**src/rtl/imem_loader_if.sv**
```systemverilog
// ---------------------------------------------------------------------------
// imem_loader_if
// Bundles the two buses of the instruction-memory loader:
//   - the serial byte stream (valid/ready handshake) that carries the program
//   - the instruction-memory write port (strobe, word address, word data)
// Modport "master" is the loader's view: it consumes the byte stream and
// drives the memory write port. Modport "slave" is the surrounding system:
// it drives the byte stream and receives the memory writes.
// ---------------------------------------------------------------------------
interface imem_loader_if #(
   parameter int ADDR_W = 8
);

   logic              byte_valid;
   logic [7:0]        byte_data;
   logic              byte_ready;

   logic              imem_we;
   logic [ADDR_W-1:0] imem_addr;
   logic [31:0]       imem_wdata;

   modport master (
      input  byte_valid,
      input  byte_data,
      output byte_ready,
      output imem_we,
      output imem_addr,
      output imem_wdata
   );

   modport slave (
      output byte_valid,
      output byte_data,
      input  byte_ready,
      input  imem_we,
      input  imem_addr,
      input  imem_wdata
   );

endinterface

```
**src/rtl/imem_loader.sv**
```systemverilog
// ---------------------------------------------------------------------------
// imem_loader
// Loads a program into instruction memory from a serial byte stream and
// holds the downstream processor in reset until the load has completed.
//
// Stream format: 16-bit word count N (high byte first), then 4*N data bytes.
// Each group of 4 bytes is assembled into a 32-bit word (byte order set by
// BIG_ENDIAN) and written to consecutive word addresses starting at 0.
//
// Optional feature: define IMEM_LOADER_CHECKSUM_EN to append a one-byte
// XOR checksum to the stream. The checksum covers both length bytes and all
// data bytes; a mismatch sends the loader to ERR instead of DONE. With the
// macro undefined, the CSUM state and accumulator are not built and the
// last word goes straight to DONE.
//
// Word counts above 2^ADDR_W are rejected right after the length is read.
// ADDR_W is expected to be at most 16 (the length field is 16 bits wide).
// ---------------------------------------------------------------------------
module imem_loader #(
   parameter int ADDR_W     = 8,
   parameter bit BIG_ENDIAN = 1'b1
) (
   input  logic          clk,
   input  logic          R,
   input  logic          start,
   imem_loader_if.master bus,
   output logic          core_reset,
   output logic          done,
   output logic          error
);

   // Largest acceptable word count: the whole address space.
   localparam logic [16:0] MAX_WORDS = 17'd1 << ADDR_W;

   typedef enum logic [2:0] {
      IDLE,
      LEN_HI,
      LEN_LO,
      DATA,
      WRITE,
`ifdef IMEM_LOADER_CHECKSUM_EN
      CSUM,
`endif
      DONE,
      ERR
   } state_t;

   state_t            state;
   state_t            state_next;
   state_t            after_data;

   logic [15:0]       len_q;
   logic [ADDR_W-1:0] word_idx;
   logic [1:0]        byte_cnt;
   logic [1:0]        lane;
   logic [31:0]       wdata_q;

   logic              xfer;
   logic              restart;
   logic [16:0]       len_rx;
   logic              len_too_long;
   logic              len_zero;
   logic              last_word;

`ifdef IMEM_LOADER_CHECKSUM_EN
   logic [7:0]        csum_q;
   logic              csum_ok;
`endif

   // A byte moves only when both sides agree in the same cycle.
   assign xfer = bus.byte_valid & bus.byte_ready;

   // start is honoured only where a new load may begin; everywhere else it
   // is ignored so a stray pulse cannot corrupt a load in progress.
   assign restart = start & ((state == IDLE) | (state == DONE) | (state == ERR));

   // Full 16-bit count as it will look once the low byte on the bus is taken.
   // One extra bit keeps the comparison against 2^ADDR_W exact.
   assign len_rx       = {1'b0, len_q[15:8], bus.byte_data};
   assign len_too_long = (len_rx > MAX_WORDS);
   assign len_zero     = (len_rx == 17'd0);

   // The current word is the last one when index+1 reaches N. The index is
   // widened first so a full-size load (N = 2^ADDR_W) is detected without
   // the index itself ever having to wrap.
   assign last_word = ((17'(word_idx) + 17'd1) == {1'b0, len_q});

   // Byte lane for the incoming data byte: big-endian fills from [31:24]
   // downwards, little-endian fills from [7:0] upwards.
   assign lane = BIG_ENDIAN ? ~byte_cnt : byte_cnt;

`ifdef IMEM_LOADER_CHECKSUM_EN
   assign after_data = CSUM;
   assign csum_ok    = (bus.byte_data == csum_q);
`else
   assign after_data = DONE;
`endif

   // The memory port always shows the current word index and assembled
   // word; the write strobe alone decides when they are meaningful.
   assign bus.imem_addr  = word_idx;
   assign bus.imem_wdata = wdata_q;

   // State register; reset parks the loader in IDLE.
   always_ff @(posedge clk or negedge R) begin
      if (!R) begin
         state <= IDLE;
      end else begin
         state <= state_next;
      end
   end

   // Next-state logic: every accepting state waits for a transfer, so an
   // idle stream (byte_valid low) simply holds the current state.
   always_comb begin
      state_next = state;
      case (state)
         IDLE: begin
            if (start) begin
               state_next = LEN_HI;
            end
         end
         LEN_HI: begin
            if (xfer) begin
               state_next = LEN_LO;
            end
         end
         LEN_LO: begin
            if (xfer) begin
               if (len_too_long) begin
                  state_next = ERR;
               end else if (len_zero) begin
                  state_next = after_data;
               end else begin
                  state_next = DATA;
               end
            end
         end
         DATA: begin
            if (xfer && (byte_cnt == 2'd3)) begin
               state_next = WRITE;
            end
         end
         WRITE: begin
            state_next = last_word ? after_data : DATA;
         end
`ifdef IMEM_LOADER_CHECKSUM_EN
         CSUM: begin
            if (xfer) begin
               state_next = csum_ok ? DONE : ERR;
            end
         end
`endif
         DONE, ERR: begin
            if (start) begin
               state_next = LEN_HI;
            end
         end
         default: begin
            state_next = IDLE;
         end
      endcase
   end

   // Output decode: purely from state, so the handshake and strobes follow
   // the FSM with no extra latency and clear as soon as reset asserts.
   always_comb begin
      bus.byte_ready = 1'b0;
      bus.imem_we    = 1'b0;
      core_reset     = 1'b1;
      done           = 1'b0;
      error          = 1'b0;
      case (state)
         LEN_HI, LEN_LO, DATA: begin
            bus.byte_ready = 1'b1;
         end
`ifdef IMEM_LOADER_CHECKSUM_EN
         CSUM: begin
            bus.byte_ready = 1'b1;
         end
`endif
         WRITE: begin
            bus.imem_we = 1'b1;
         end
         DONE: begin
            core_reset = 1'b0;
            done       = 1'b1;
         end
         ERR: begin
            error = 1'b1;
         end
         default: begin
         end
      endcase
   end

   // Length capture: high byte in LEN_HI, low byte in LEN_LO.
   always_ff @(posedge clk or negedge R) begin
      if (!R) begin
         len_q <= 16'd0;
      end else if (restart) begin
         len_q <= 16'd0;
      end else if (xfer && (state == LEN_HI)) begin
         len_q[15:8] <= bus.byte_data;
      end else if (xfer && (state == LEN_LO)) begin
         len_q[7:0] <= bus.byte_data;
      end
   end

   // Word assembly: each accepted data byte lands in its lane and advances
   // the 2-bit byte counter, which wraps to 0 after the fourth byte.
   always_ff @(posedge clk or negedge R) begin
      if (!R) begin
         byte_cnt <= 2'd0;
         wdata_q  <= 32'd0;
      end else if (restart) begin
         byte_cnt <= 2'd0;
      end else if (xfer && (state == DATA)) begin
         byte_cnt <= byte_cnt + 2'd1;
         case (lane)
            2'd0: wdata_q[7:0]   <= bus.byte_data;
            2'd1: wdata_q[15:8]  <= bus.byte_data;
            2'd2: wdata_q[23:16] <= bus.byte_data;
            2'd3: wdata_q[31:24] <= bus.byte_data;
         endcase
      end
   end

   // Word index: advances after each write while words remain; it is left
   // on the final address rather than wrapping past the end of memory.
   always_ff @(posedge clk or negedge R) begin
      if (!R) begin
         word_idx <= '0;
      end else if (restart) begin
         word_idx <= '0;
      end else if ((state == WRITE) && !last_word) begin
         word_idx <= word_idx + ADDR_W'(1);
      end
   end

`ifdef IMEM_LOADER_CHECKSUM_EN
   // Running XOR of every length and data byte; the checksum byte itself is
   // compared against this value and never folded into it.
   always_ff @(posedge clk or negedge R) begin
      if (!R) begin
         csum_q <= 8'd0;
      end else if (restart) begin
         csum_q <= 8'd0;
      end else if (xfer && (state inside {LEN_HI, LEN_LO, DATA})) begin
         csum_q <= csum_q ^ bus.byte_data;
      end
   end
`endif

endmodule

```
**src/flat_wrapper.sv**
```systemverilog
// flat-port wrapper written by rule: the top's interface ports become plain ports
module imem_loader_flat 
#(
   parameter int ADDR_W     = 8,
   parameter bit BIG_ENDIAN = 1'b1
)
  (clk, R, start, core_reset, done, error, bus_byte_valid, bus_byte_data, bus_byte_ready, bus_imem_we, bus_imem_addr, bus_imem_wdata);
  imem_loader_if #(.ADDR_W(ADDR_W)) bus_i ();
  input  logic clk;
  input  logic R;
  input  logic start;
  output logic core_reset;
  output logic done;
  output logic error;
  input wire logic [$bits(bus_i.byte_valid)-1:0] bus_byte_valid;
  input wire logic [$bits(bus_i.byte_data)-1:0] bus_byte_data;
  output wire logic [$bits(bus_i.byte_ready)-1:0] bus_byte_ready;
  output wire logic [$bits(bus_i.imem_we)-1:0] bus_imem_we;
  output wire logic [$bits(bus_i.imem_addr)-1:0] bus_imem_addr;
  output wire logic [$bits(bus_i.imem_wdata)-1:0] bus_imem_wdata;
  assign bus_i.byte_valid = bus_byte_valid;
  assign bus_i.byte_data = bus_byte_data;
  assign bus_byte_ready = bus_i.byte_ready;
  assign bus_imem_we = bus_i.imem_we;
  assign bus_imem_addr = bus_i.imem_addr;
  assign bus_imem_wdata = bus_i.imem_wdata;
  imem_loader #(.ADDR_W(ADDR_W), .BIG_ENDIAN(BIG_ENDIAN)) u_core (.clk(clk), .R(R), .start(start), .bus(bus_i), .core_reset(core_reset), .done(done), .error(error));
endmodule
```
**config.mk**
```make
export PLATFORM = asap7
export DESIGN_NAME = imem_loader_flat
export DESIGN_NICKNAME = d
export VERILOG_FILES = /design/src/rtl/imem_loader_if.sv /design/src/rtl/imem_loader.sv /design/src/flat_wrapper.sv
export SDC_FILE = /design/constraint.sdc
export NUM_CORES = 1
export LEC_CHECK = 0
export BUFFER_PORTS_ARGS = -buffer_cell BUFx2_ASAP7_75t_R
export CORE_MARGIN = 0.75
export CORE_UTILIZATION = 55
export CORNER = TC
export CTS_BUF_LIST = BUFx4_ASAP7_75t_R BUFx8_ASAP7_75t_R
export CTS_CLUSTER_SIZE = 14
export DETAILED_ROUTE_END_ITERATION = 7
export PLACE_DENSITY = 0.79
export SETUP_SLACK_MARGIN = 10.0
export SYNTH_ARGS = -nofsm -noshare
export SYNTH_HDL_FRONTEND = slang
export SYNTH_SLANG_ARGS = --single-unit
```
**constraint.sdc**
```tcl
# times in ps, capacitances in fF
create_clock -name clk -period 520 [get_ports clk]
set_input_delay 104 -clock clk [delete_from_list [all_inputs] [get_ports clk]]
set_output_delay 104 -clock clk [all_outputs]
set_load 2 [all_outputs]
```
[After elaboration in Yosys (flattened, before gate mapping)]
Cells that the tools add are included.
Storage, ports and cells
  register bits: 61
  input port bits: 12
  output and inout port bits: 45
Cells by class
  $add $sub $neg: 3
  order comparisons: 1
  equal/unequal tests: 16
  mux-type cells: 21
  bitwise operators: 6
  reduce and logical (&&, ||, !) cells: 21
Operators with widths (count)
  $mux W8: 5
  $mux W3: 7
  $eq A17 B16 Y1: 1
  $logic_not A17 Y1: 1
  $gt A16 B9 Y1 const B: 1
  $mux W16: 1
  $pmux W3 S5: 1
  $reduce_and A3 Y1: 4
  $ne A2 B1 Y1 const B: 5
  $add A8 B1 Y9 const B: 1
  $eq A3 B3 Y1 const B: 3
  $add A8 B1 Y8 const B: 1
  $reduce_bool A2 Y1: 4
  $eq A2 B2 Y1 const B: 3
  $eq A3 B2 Y1 const B: 2
  $reduce_or A3 Y1: 2
  $logic_and A1 B1 Y1: 5
  $mux W1: 5
  $mux W2: 2
  $reduce_and A4 Y1: 1
  $eq A3 B1 Y1 const B: 1
  $logic_not A3 Y1: 1
  $add A2 B1 Y2 const B: 1
  $and A1 B1 Y1: 2
  other kinds (7): 8

[Longest topological paths before layout]
Gate-level depths: netlist (run 1).
  depth after elaboration: 8
  gate-level depth with buffers: 9
  mapped depth without buffers: 6

[Worst setup path after synthesis (run 1)]
Ideal clock, no wire load.
  path type: register to register
  start point: register u_core.word_idx[2] (netlist: u_core.bus.imem_addr[2])
  end point: register u_core.word_idx[3] (netlist: u_core.bus.imem_addr[3])
  data arrival time: 361.0 ps
  path slack: 138.4 ps
  cell stages (with the launch flop): 10
  path buffers: 3
  period minus slack after synthesis: 381.6 ps
  path through: DFFASRHQNx1 -> BUFx6f -> OR5x1 -> BUFx6f -> OA31x2 -> OR5x1 -> OR5x1 -> BUFx6f -> AOI21x1 -> AO221x2
On the way
  cells in the longest elaborated chain, start to end: 5
  elaborated cells on any way between the ends: 8
  those cells by class: add/sub (2); eq/ne (1); mux (2); reduce/logical (3)
RTL lines
  from (decl): line imem_loader.sv:53  | logic [ADDR_W-1:0] word_idx;
  from (signal assigned): line imem_loader.sv:237  | word_idx <= word_idx + ADDR_W'(1);
  $add A8 B1 Y9: line imem_loader.sv:86  | assign last_word = ((17'(word_idx) + 17'd1) == {1'b0, len_q});
  $eq A17 B16 Y1: line imem_loader.sv:86
  $logic_not A1 Y1: line imem_loader.sv:236  | end else if ((state == WRITE) && !last_word) begin
  $logic_and A1 B1 Y1: line imem_loader.sv:236
  $reduce_bool A2 Y1 (no source line)
Several ways; a longest one is shown, not always the timed one. The select of a mux whose other input is x is not followed.
A chain may end at the register's enable or synchronous reset.

[Worst setup path after layout (run 1)]
  start point: register u_core.word_idx[2] (netlist: u_core.bus.imem_addr[2])
  end point: register u_core.word_idx[6] (netlist: u_core.bus.imem_addr[6])
Same word-level chain as after synthesis.

==> results of run 1 <==
==> placed cells by master (no fill, tap or decap), types with 2 or more instances in the layout <==
| cell type | instances |
|---|---|
| AND2x2_ASAP7_75t_R | 6 |
| AOI21x1_ASAP7_75t_R | 2 |
| BUFx4_ASAP7_75t_R | 9 |
| OR2x2_ASAP7_75t_R | 3 |
| AO221x1_ASAP7_75t_R | 2 |
| OA211x2_ASAP7_75t_R | 2 |
| AO21x1_ASAP7_75t_R | 30 |
| INVx2_ASAP7_75t_R | 3 |
| NOR2x1_ASAP7_75t_R | 31 |
| OR5x1_ASAP7_75t_R | 3 |
| OR3x1_ASAP7_75t_R | 5 |
| AND3x1_ASAP7_75t_R | 10 |
| XOR2x2_ASAP7_75t_R | 4 |
| TIEHIx1_ASAP7_75t_R | 61 |
| INVx1_ASAP7_75t_R | 67 |
| BUFx3_ASAP7_75t_R | 2 |
| NAND2x1_ASAP7_75t_R | 21 |
| BUFx2_ASAP7_75t_R | 56 |
| OA31x2_ASAP7_75t_R | 2 |
| AND4x1_ASAP7_75t_R | 5 |
| INVx3_ASAP7_75t_R | 2 |
| OR4x1_ASAP7_75t_R | 4 |
| AOI22x1_ASAP7_75t_R | 2 |
| NOR3x1_ASAP7_75t_R | 2 |
| OA21x2_ASAP7_75t_R | 20 |
| XNOR2x2_ASAP7_75t_R | 10 |
| OAI21x1_ASAP7_75t_R | 3 |
| DFFASRHQNx1_ASAP7_75t_R | 61 |
| AO22x1_ASAP7_75t_R | 17 |
==> final timing paths <==
check	to	slack (ps)
min in group clk	u_core.bus.imem_wdata[29]	71
worst max-delay path	u_core.bus.imem_addr[6]	76
max in group asynchronous	u_core.bus.imem_wdata[31]	341
worst min register to register	u_core.bus.imem_wdata[29]	71
worst min-delay path	u_core.bus.imem_wdata[3]	70
worst max register to register	u_core.bus.imem_addr[6]	76
==> per-layer routing <==
metal	up-vias	track usage	routed length, µm
M7	-	0	0
M6	0	0	0
M5	0	0.0383	33
M4	48	0.0258	87
M3	207	0.182	435
M2	1832	0.211	313
M1	1258	-	-
==> cell families (layout without fill, tap and decap cells) <==
| kind of cell | Yosys count | after routing | share of synthesized area |
|---|---|---|---|
| compound gates | 84 | 84 | 0.196 |
| flops | 61 | 61 | 0.482 |
| simple gates | 93 | 93 | 0.180 |
| buf+inv | 85 | 140 | 0.0949 |
| xor+xnor | 14 | 14 | 0.0468 |
| other cells | 1 | 61 | 0.000912 |
==> report_power, final <==
group,internal (mW),switching (mW)
Sequential,0.216,0.0556
Clock,0.0404,0.0495
Combinational,0.160,0.151
==> final cells by class <==
class                      count  area (µm²)  area share
clock buffer                  10        1.09      0.0193
clock inverter                 5       0.321     0.00567
inverter                      67        2.93      0.0518
multi-input combinational    191        20.2       0.357
sequential                    61        23.1       0.408
tap                           68        1.98      0.0350
tie                           61        2.67      0.0471
timing repair buffer          58        4.26      0.0752
==> registers in the layout, indices dropped and copies added (netlist names) <==
| signal | count |
|---|---|
| u_core.byte_cnt | 2 |
| u_core.bus.imem_wdata | 32 |
| u_core.bus.imem_addr | 8 |
| u_core.len_q | 16 |
| u_core.state | 3 |
==> cell usage after synthesis (3+ instances only) <==
library cell              n  share of area
XNOR2x2_ASAP7_75t_R      10          0.033
AND3x1_ASAP7_75t_R       10          0.018
NOR2x1_ASAP7_75t_R       31          0.057
OR4x1_ASAP7_75t_R         4         0.0085
AND2x2_ASAP7_75t_R        6          0.011
DFFASRHQNx1_ASAP7_75t_R  61           0.48
NAND2x1_ASAP7_75t_R      21          0.038
INVx1_ASAP7_75t_R        67          0.061
BUFx6f_ASAP7_75t_R        3         0.0091
BUFx2_ASAP7_75t_R        13          0.020
AND4x1_ASAP7_75t_R        5          0.011
OR5x1_ASAP7_75t_R         3         0.0073
AO22x1_ASAP7_75t_R       17          0.047
OA21x2_ASAP7_75t_R       20          0.043
XOR2x2_ASAP7_75t_R        4          0.013
AO21x1_ASAP7_75t_R       30          0.055
OR2x2_ASAP7_75t_R         3         0.0055
OAI21x1_ASAP7_75t_R       3         0.0073
OR3x1_ASAP7_75t_R         5         0.0091
==> worst max-delay path: cells and delay by family (launching register included) <==
kind / cells / cell delay (ps)
compound gates: 3 / 122
flops: 1 / 89
simple gates: 3 / 211
==> results.txt, run 1 <==
In the routed design, unresolved DRC markers number 0. The die covers 117 µm². In this run the post-CTS setup repair buffer count came out at 0.

The number of violations of the max-capacitance limit came out at 0. Setup violations remaining at the end of the flow were counted as 0. STA classifies the critical path endpoint as a register.

The startpoint of the lowest-slack register-to-register path is u_core.bus.imem_addr[2]. The maximum ir drop on the vdd rail came out at about 2.7 mV. The worst path needs between 400 and 500 ps of the cycle, external delays included.

The post-placement setup slack came out at between 70 and 80 ps. The number of different library cells in the post-synthesis netlist is 34. The final period utilization came out at 0.855. Among all flip-flop cells after synthesis, the most frequent one is DFFASRHQNx1_ASAP7_75t_R. The maximum root-to-sink buffer count came out at 2.

The final standard cell area without fillers came out at between 50 and 60 µm². The data required time of the critical path is 563 ps. In this run the number of H-tree levels came out at 3. The count of pins over their slew limit is 0. The clock root buffer is BUFx4_ASAP7_75t_R.

The setup TNS came out at 0 ps. The area of the core came out at between 80 and 90 µm². The share of layout cells above drive strength 1 came out at 0.274. The completed layout was analyzed and its total power is 0.672 mW.

The final number of hold-violating endpoints came out at 0. The violation count after the first detailed-route iteration came out at about 120. The number of top-level pins is 57. The worst min-delay path class is input port to asynchronous set/reset pin.

The mean instance size in the synthesized netlist came out at 0.142 µm². The number of CTS-inserted buffers came out at 9. TritonCTS built the clock tree.

The per-cell via count in the routed design is 6.42. On the critical path, the stage with the largest delay is an instance of DFFASRHQNx1_ASAP7_75t_R. The count of clock tree sinks is 61.

The static leakage power is 36.7 nW. The first detailed-routing pass ran for 4 iterations. The final HPWL from detailed placement came out at about 620 µm. The global router's overall resource usage came out at 0.0927.

The data arrival time of the critical path came out at 488 ps. For the worst flop-to-flop path, the logic depth is 6. The clock transition time at the flip-flop clock pins of the worst setup and hold paths is ~21 ps. The share of synthesized flip-flops with an asynchronous set or reset came out at 1.00. The combined area of all synthesized cells is 48.0 µm². The signal on the critical path passes through OR5x1 > OA31x2 > OR5x1 > OR5x1 > AOI21x1 > AO32x2.

The worst hold slack is 70.1 ps. The critical path starts at u_core.bus.imem_addr[2]. The die is between 10 and 15 µm wide.

At the end of routability-driven placement, the weighted congestion stood at between 0.5 and 0.6. The worst setup path is launched from a register. After clock tree synthesis, the flow added hold-fix buffers numbering 0. For this block, the routed nets add up to a little under 900 µm of wire. The site row count came out at 34. The wire length of the first global-routing pass is approximately 1400 µm. The post-placement cell count came out at between 500 and 600. Entering global routing, the biggest net connects 45 pins. Setup repair after global routing left no endpoint under its margin. The maximum fanout count along the critical path is 12. The post-synthesis to final-layout area growth is 18.1%.

The maximum clock frequency came out at 2.25 GHz. The starting density of the core is 0.562. Buffers placed on the I/O ports in this run total 56. The largest single stage delay on the critical path is between 80 and 90 ps. The final standard cell count with taps included and fillers excluded came out at 521. Headroom to the max-slew limit came out at 0.364.

In this run the cell area measured after placement is between 50 and 60 µm². The total overflow reported by the global router came out at 0. The kind of critical path is register to register.

By instance count, the cell type seen most on the critical path is OR5x1_ASAP7_75t_R. The count of filler cells inserted in the layout came out at around 480. The sequential area share after synthesis came out at 0.482.

The number of nets in the layout is 461. The flow ran to the end, and the final reports show no timing, DRC or antenna violations. The actual slew at the worst max-slew pin came out at around 200 ps.

The via count is 3345. The cell count after synthesis came out at 338. The share of the core filled with cells came out at 0.664.

In this run, post-CTS repair resized a total of 0 instances. The number of flip-flops and latches in the synthesized netlist is 61. The largest clock skew in the final design is 3.23 ps. The residual antenna-violating net count after detailed routing is 0.

The final worst-path setup slack is 75.5 ps. The die height came out at ~11 µm. The via count of the first global-routing pass is 3209. For this run, the number of Yosys warnings is 1. Dividing the detail-routed wire length by the instance count gives between 1.5 and 2 µm. The count of antenna diodes in the layout is 0.

The power density over the cells came out at roughly 12000 mW/mm². The latest clock arrival within the worst-skew pair came out at just over 60 ps.
(Power assumes the default switching activity.)
==> inputs of run 2 (changes only) <==
--- a/config.mk
+++ b/config.mk
@@ -6,14 +6,17 @@
 export NUM_CORES = 1
 export LEC_CHECK = 0
 export BUFFER_PORTS_ARGS = -buffer_cell BUFx2_ASAP7_75t_R
+export CELL_PAD_IN_SITES_DETAIL_PLACEMENT = 0
+export CELL_PAD_IN_SITES_GLOBAL_PLACEMENT = 1
 export CORE_MARGIN = 0.75
-export CORE_UTILIZATION = 55
+export CORE_UTILIZATION = 47
 export CORNER = TC
 export CTS_BUF_LIST = BUFx4_ASAP7_75t_R BUFx8_ASAP7_75t_R
 export CTS_CLUSTER_SIZE = 14
 export DETAILED_ROUTE_END_ITERATION = 7
-export PLACE_DENSITY = 0.79
+export PLACE_DENSITY_LB_ADDON = 0.08
 export SETUP_SLACK_MARGIN = 10.0
+export SKIP_CTS_REPAIR_TIMING = 1
 export SYNTH_ARGS = -nofsm -noshare
 export SYNTH_HDL_FRONTEND = slang
 export SYNTH_SLANG_ARGS = --single-unit
==> results.txt, run 2 (synthesis gave the netlist of run 1 again) <==
The flow ran to the end, and the final reports show no timing, DRC or antenna violations. The data required time of the critical path came to 564 ps (about the same). The per-cell via count in the routed design came out at 6.27 (-2.3%). The pin count of the biggest net entering global routing was 42 (-6.7%). The floorplan die width is 11.6 µm (+7.0%). The worst register-to-register path begins at u_core.bus.imem_addr[2]. The total overflow reported by the global router came out at 0 (unchanged).

The die area came out at 135 µm² (+15%). The latest clock arrival within the worst-skew pair was 61 ps (about the same). The maximum ir drop on the vdd rail is 2.96 mV (+10%).

The setup TNS was 0 ps (unchanged). The portion of total power attributed to the clock network came out at 0.139 (+0.005). The largest clock skew in the final design is 3.92 ps (+0.693 ps). The sink of the worst hold path is u_core.bus.imem_wdata[10]. CTS placed an instance of BUFx4_ASAP7_75t_R at the clock tree root. Setup repair after global routing left no endpoint under its margin. The count of input and output buffers is 56 (unchanged). The per-cell routed wire length is 1.74 µm (+4.6%).

The switching component of the power came out at 0.259 mW (+1.3%). The H-tree level count came out at 3 (unchanged). The power density over the cells was 11800 mW/mm² (-0.16%). The sequential cell fraction of total power is 0.401 (-0.003). The portion of total power attributed to combinational logic is 0.460 (-0.003). The post-synthesis to final-layout area growth came out at 18.6%. The count of antenna diodes in the layout came out at 0 (unchanged). The area of the core is 100 µm² (+18%). By startpoint and endpoint, the worst setup path is classified as register to register. The slack of the worst reg-to-reg path was 72 ps (-3 ps). The final number of hold-violating endpoints is 0 (unchanged). The data arrival time of the critical path came out at 492 ps (+4 ps). The via count came out at 3312 (-0.99%). The violation count after the first detailed-route iteration came out at 77 (-34%). The final period utilization is 0.861 (+0.00619). The final-report setup violation count is 0 (unchanged). The final period demand of the worst path came out at 448 ps (+3.22 ps).

The number of nets in the layout is 461 (unchanged). The TritonCTS clock tree is done. The worst register-to-register path ends at u_core.bus.imem_addr[6]. The number of CTS-inserted buffers came out at 9 (unchanged). The residual antenna-violating net count after detailed routing came out at 0 (unchanged). The internal power of the cells came to 0.415 mW (-0.35%). The wire length of the first global-routing pass came out at 1500 µm (+4.5%). The count of clock tree sinks was 61 (unchanged). The starting density of the core came to 0.478 (-0.0845).

The leading cell type in the layout, fill and taps excluded is INVx1_ASAP7_75t_R. In the layout the commonest cells are INVx1_ASAP7_75t_R (67), DFFASRHQNx1_ASAP7_75t_R (61), TIEHIx1_ASAP7_75t_R (61). STA classifies the critical path startpoint as a register. The instance area after placement is 55.4 µm² (+0.32%). The launch point of the worst hold path is u_core.bus.imem_wdata[10].

The maximum root-to-sink buffer count came to 2 (unchanged). The actual slew at the worst max-slew pin was 187 ps (-16.1 ps). The hold path depth is 2. The number of design rule violations left after detail routing came out at 0 (unchanged). The site row count came out at 37 (+8.8%). The final standard cell area without fillers is 56.9 µm² (+0.44%). The global router's overall resource usage came out at 0.0865 (-0.00620).

The share of layout cells above drive strength 1 was 0.275 (+0.00160). The total power is 0.674 mW (+0.28%). The net switching fraction of the power came out at 0.385 (+0.00387). The flip-flop count of the largest register after layout is 32 (unchanged). The number of violations of the max-capacitance limit was 0 (unchanged). The maximum clock frequency came out at 2.23 GHz (-0.72%). The final weighted congestion in routability-driven placement is 0.552 (-4.3%). The number of top-level pins was 57 (unchanged). The maximum fanout count along the critical path came out at 12 (unchanged). The clock transition time at the flip-flop clock pins of the worst setup and hold paths was 22 ps (about the same). The via count of the first global-routing pass is 3112 (-3.0%).

The worst-case headroom to the max-slew limit was 0.415 (+0.0504). The final HPWL from detailed placement is 637 µm (+2.1%). The die height is 11.6 µm (+7.0%).

The worst reg2reg path depth is 6 (unchanged). The static leakage power is 36.8 nW (+0.23%). The worst min-delay path class is register to register. The detailed-route wire length is 921 µm (+6.0%). The number of iterations in the first detailed-routing pass is 4 (unchanged). The capturing element type of the critical path is a register.

The count of pins over their slew limit came out at 0 (unchanged).
-- run 2: worst max-delay path by stage --
| stage | endpoint | start | slack, ps | cells after the start |
|---|---|---|---|---|
| 6_report | u_core.bus.imem_addr[6] | u_core.bus.imem_addr[2] | 72 | 6 |
| 5_1_grt | u_core.bus.imem_addr[6] | u_core.bus.imem_addr[2] | 59 | 6 |
| 4_1_cts | u_core.bus.imem_addr[6] | u_core.bus.imem_addr[2] | 75 | 6 |
| 3_5_place_dp | u_core.bus.imem_addr[6] | u_core.bus.imem_addr[2] | 76 | 6 |
| 3_3_place_gp | u_core.bus.imem_addr[6] | u_core.bus.imem_addr[1] | 82 | 6 |
| 2_1_floorplan | u_core.bus.imem_addr[3] | u_core.bus.imem_addr[2] | 138 | 9 |
-- run 2: area by class of cell --
| type | count | area [µm²] |
|---|---|---|
| inverter | 67 | 2.93 |
| tie | 61 | 2.67 |
| multi-input combinational | 191 | 20.2 |
| tap | 74 | 2.16 |
| fill | 588 | 43.5 |
| timing repair buffer | 58 | 4.26 |
| clock buffer | 10 | 1.02 |
| sequential | 61 | 23.1 |
| clock inverter | 6 | 0.467 |
-- run 2: stage by stage --
| stage | cells | worst slack [ps] | utilization | hold WS [ps] |
|---|---|---|---|---|
| finish | 528 | 72.3 | 0.567 | 70.3 |
| CTS | 528 | 75.2 | 0.567 | 70.1 |
| global route | 528 | 59.0 | 0.567 | 71.1 |
| detailed placement | 512 | 76.5 | 0.552 | 70.2 |
| floorplan | 398 | 138 | - | 69.0 |
| global placement | 512 | 81.8 | 0.552 | 70.8 |
-- run 2: power by group through the flow --
stage | clock network [mW] | logic (mW) | registers [mW]
floorplan | 0 | 0.264 | 0.256
global placement | 0 | 0.309 | 0.274
detailed placement | 0 | 0.310 | 0.274
CTS | 0.0944 | 0.312 | 0.271
global route | 0.0985 | 0.328 | 0.275
finish | 0.0935 | 0.310 | 0.270
-- run 2: critical path: stages, from the launching register on --
cell and delay (ps):
DFFASRHQNx1_ASAP7_75t_R 89, OR5x1_ASAP7_75t_R 85, OA31x2_ASAP7_75t_R 36, OR5x1_ASAP7_75t_R 45, OR5x1_ASAP7_75t_R 82, AOI21x1_ASAP7_75t_R 45, AO32x2_ASAP7_75t_R 42
-- run 2: layer usage --
| metal | wire length (µm) | global-route usage |
|---|---|---|
| M4 | 66 | 0.0210 |
| M5 | 34 | 0.0325 |
| M3 | 439 | 0.163 |
| M2 | 380 | 0.211 |
| M7 | 0 | 0 |
| M6 | 0 | 0 |
==> inputs of run 3 (changes only) <==
--- a/config.mk
+++ b/config.mk
@@ -14,7 +14,8 @@
 export CTS_BUF_LIST = BUFx4_ASAP7_75t_R BUFx8_ASAP7_75t_R
 export CTS_CLUSTER_SIZE = 14
 export DETAILED_ROUTE_END_ITERATION = 7
-export PLACE_DENSITY_LB_ADDON = 0.08
+export HOLD_SLACK_MARGIN = 10.0
+export PLACE_DENSITY_LB_ADDON = 0.1
 export SETUP_SLACK_MARGIN = 10.0
 export SKIP_CTS_REPAIR_TIMING = 1
 export SYNTH_ARGS = -nofsm -noshare
==> results.txt, run 3 (synthesis gave the netlist of run 1 again) <==
The run finished with clean final reports. In the layout the commonest cells are INVx1_ASAP7_75t_R (67), DFFASRHQNx1_ASAP7_75t_R (61), TIEHIx1_ASAP7_75t_R (61). The instance area after placement came out at 55.4 µm² (unchanged). The count of clock tree sinks came out at 61 (unchanged).

The area of the core came out at 100 µm² (unchanged). The static leakage power is 36.8 nW (unchanged). The final-report setup violation count is 0 (unchanged). The count of filler cells inserted in the layout came out at 588 (unchanged).

The share of layout cells above drive strength 1 is 0.275 (unchanged). The worst hold slack is 70.4 ps (+0.0924 ps). STA classifies the critical path endpoint as a register. The per-cell routed wire length is 1.75 µm (+0.22%). The critical-path cell with the highest stage delay is DFFASRHQNx1_ASAP7_75t_R. The total overflow reported by the global router is 0 (unchanged). The number of nets in the layout is 461 (unchanged). The final period utilization came out at 0.861 (about the same). The tree is rooted in a BUFx4_ASAP7_75t_R.

The residual antenna-violating net count after detailed routing was 0 (unchanged). The slack of the worst reg-to-reg path came out at 72 ps (about the same). The cell that appears most often on the critical path is OR5x1_ASAP7_75t_R.

The number of violations of the max-capacitance limit was 0 (unchanged). The global router's overall resource usage is 0.0865 (about the same). The actual slew at the worst max-slew pin came to 240 ps (+52.6 ps). The flip-flop count of the largest register after layout is 32 (unchanged). Walking the worst path, the cells encountered are OR5x1 > OA31x2 > OR5x1 > OR5x1 > AOI21x1 > AO32x2.

The final period demand of the worst path came out at 448 ps (-0.0467 ps). The site row count is 37 (unchanged). The largest clock skew in the final design is 3.64 ps (-0.282 ps).

The floorplan die width came to 11.6 µm (unchanged). The count of antenna diodes in the layout came out at 0 (unchanged). The clock transition time at the flip-flop clock pins of the worst setup and hold paths came out at 22 ps (about the same). The kind of start point of the critical path is a register.

The pin count of the biggest net entering global routing came to 54 (+29%). The maximum clock frequency came out at 2.23 GHz (about the same). The via count came out at 3302 (-0.30%).

The hold path depth came out at 2 (unchanged). The post-placement cell count came to 512 (unchanged). The path class of the tightest hold or removal check is register to register. The latest clock arrival within the worst-skew pair is 61 ps (about the same). The final worst-path setup slack is 72.3 ps (+0.0467 ps). The leading cell type in the layout, fill and taps excluded is INVx1_ASAP7_75t_R. The power density over the cells is 11800 mW/mm² (about the same). The biggest cell delay along the critical path came out at 90 ps (about the same). The total power was 0.674 mW (about the same). The die height is 11.6 µm (unchanged). The count of input and output buffers is 56 (unchanged). The final standard cell area without fillers is 56.9 µm² (unchanged).

The worst-case headroom to the max-slew limit is 0.250 (-0.164). The final HPWL from detailed placement is 645 µm (+1.3%). The data arrival time of the critical path came out at 491 ps (about the same). The final number of hold-violating endpoints is 0 (unchanged). The final weighted congestion in routability-driven placement was 0.558 (+1.0%). The number of design rule violations left after detail routing came out at 0 (unchanged).

The number of top-level pins is 57 (unchanged). The violation count after the first detailed-route iteration came to 115 (+49%). The share of the core filled with cells came out at 0.567 (unchanged). The setup TNS is 0 ps (unchanged). The H-tree level count was 3 (unchanged). The wire length of the first global-routing pass was 1500 µm (-0.20%).

The post-placement setup slack was 75.1 ps (-1.32 ps). The sink of the worst hold path is u_core.bus.imem_wdata[10]. The final standard cell count with taps included and fillers excluded is 528 (unchanged). The per-cell via count in the routed design came to 6.25 (-0.30%). Setup repair after global routing left no endpoint under its margin. The die area came out at 135 µm² (unchanged).

The setup path with the least slack is of type register to register. The endpoint of the worst register-to-register path is u_core.bus.imem_addr[6]. The number of iterations in the first detailed-routing pass was 3 (-1).

The maximum fanout count along the critical path was 12 (unchanged). The post-synthesis to final-layout area growth came to 18.6% (unchanged). In this run the most critical hold path is launched from u_core.bus.imem_wdata[10]. The starting density of the core came out at 0.478 (unchanged). The startpoint identified for the worst register-to-register timing path is u_core.bus.imem_addr[2]. The data required time of the critical path came out at 563 ps (about the same).

The detailed-route wire length came to 923 µm (+0.22%). The via count of the first global-routing pass came out at 3155 (+1.4%). The maximum ir drop on the vdd rail is 3.33 mV (+12%). The TritonCTS clock tree is done. The maximum root-to-sink buffer count is 2 (unchanged). The worst reg2reg path depth came out at 6 (unchanged). The count of pins over their slew limit came out at 0 (unchanged). The number of CTS-inserted buffers was 9 (unchanged).
run 3: changes by cell type in the layout (fill, tap and decap cells not counted):
| cell | before | now |
|---|---|---|
| INVx2_ASAP7_75t_R | 2 | 3 |
| INVx3_ASAP7_75t_R | 1 | 0 |
| INVx5_ASAP7_75t_R | 1 | 0 |
| INVx6_ASAP7_75t_R | 0 | 1 |
run 3: final cells by class:
| cell class | instances | area (µm²) | share of cell area |
|---|---|---|---|
| Sequential cell | 61 | 23.1 | 0.407 |
| Clock inverter | 6 | 0.467 | 0.00821 |
| Tap cell | 74 | 2.16 | 0.0379 |
| Timing Repair Buffer | 58 | 4.26 | 0.0749 |
| Clock buffer | 10 | 1.02 | 0.0179 |
| Multi-Input combinational cell | 191 | 20.2 | 0.356 |
| Inverter | 67 | 2.93 | 0.0515 |
| Tie cell | 61 | 2.67 | 0.0469 |
run 3: critical path: cells and delay by family, from the launching register on:
kind | cells | cell delay, ps
flip-flops | 1 | 90
AO/OA/AOI/OAI | 3 | 123
AND/OR/NAND/NOR | 3 | 213
run 3: routing by layer:
metal | share of wire | up-vias | wire (µm) | GRT usage
M3 | 0.50 | 167 | 457 | 0.172
M6 | 0 | 0 | 0 | 0
M2 | 0.39 | 1833 | 359 | 0.194
M4 | 0.076 | 43 | 70 | 0.0245
M5 | 0.039 | 0 | 36 | 0.0356
M7 | 0 | - | 0 | 0
M1 | - | 1259 | - | -
run 3: report_power, final:
part	switching, mW	leakage [nW]	internal, mW
combinational	0.150	24.5	0.160
clock	0.0541	1.71	0.0390
sequential	0.0554	10.6	0.215
run 3: how the worst max path moves through the flow:
stage	startpoint	end	slack, ps
after CTS	u_core.bus.imem_addr[1]	u_core.bus.imem_addr[6]	73
after detailed placement	u_core.bus.imem_addr[1]	u_core.bus.imem_addr[6]	75
after global routing	u_core.bus.imem_addr[2]	u_core.bus.imem_addr[6]	59
after floorplan	u_core.bus.imem_addr[2]	u_core.bus.imem_addr[3]	138
after global placement	u_core.bus.imem_addr[1]	u_core.bus.imem_addr[6]	80
final	u_core.bus.imem_addr[2]	u_core.bus.imem_addr[6]	72
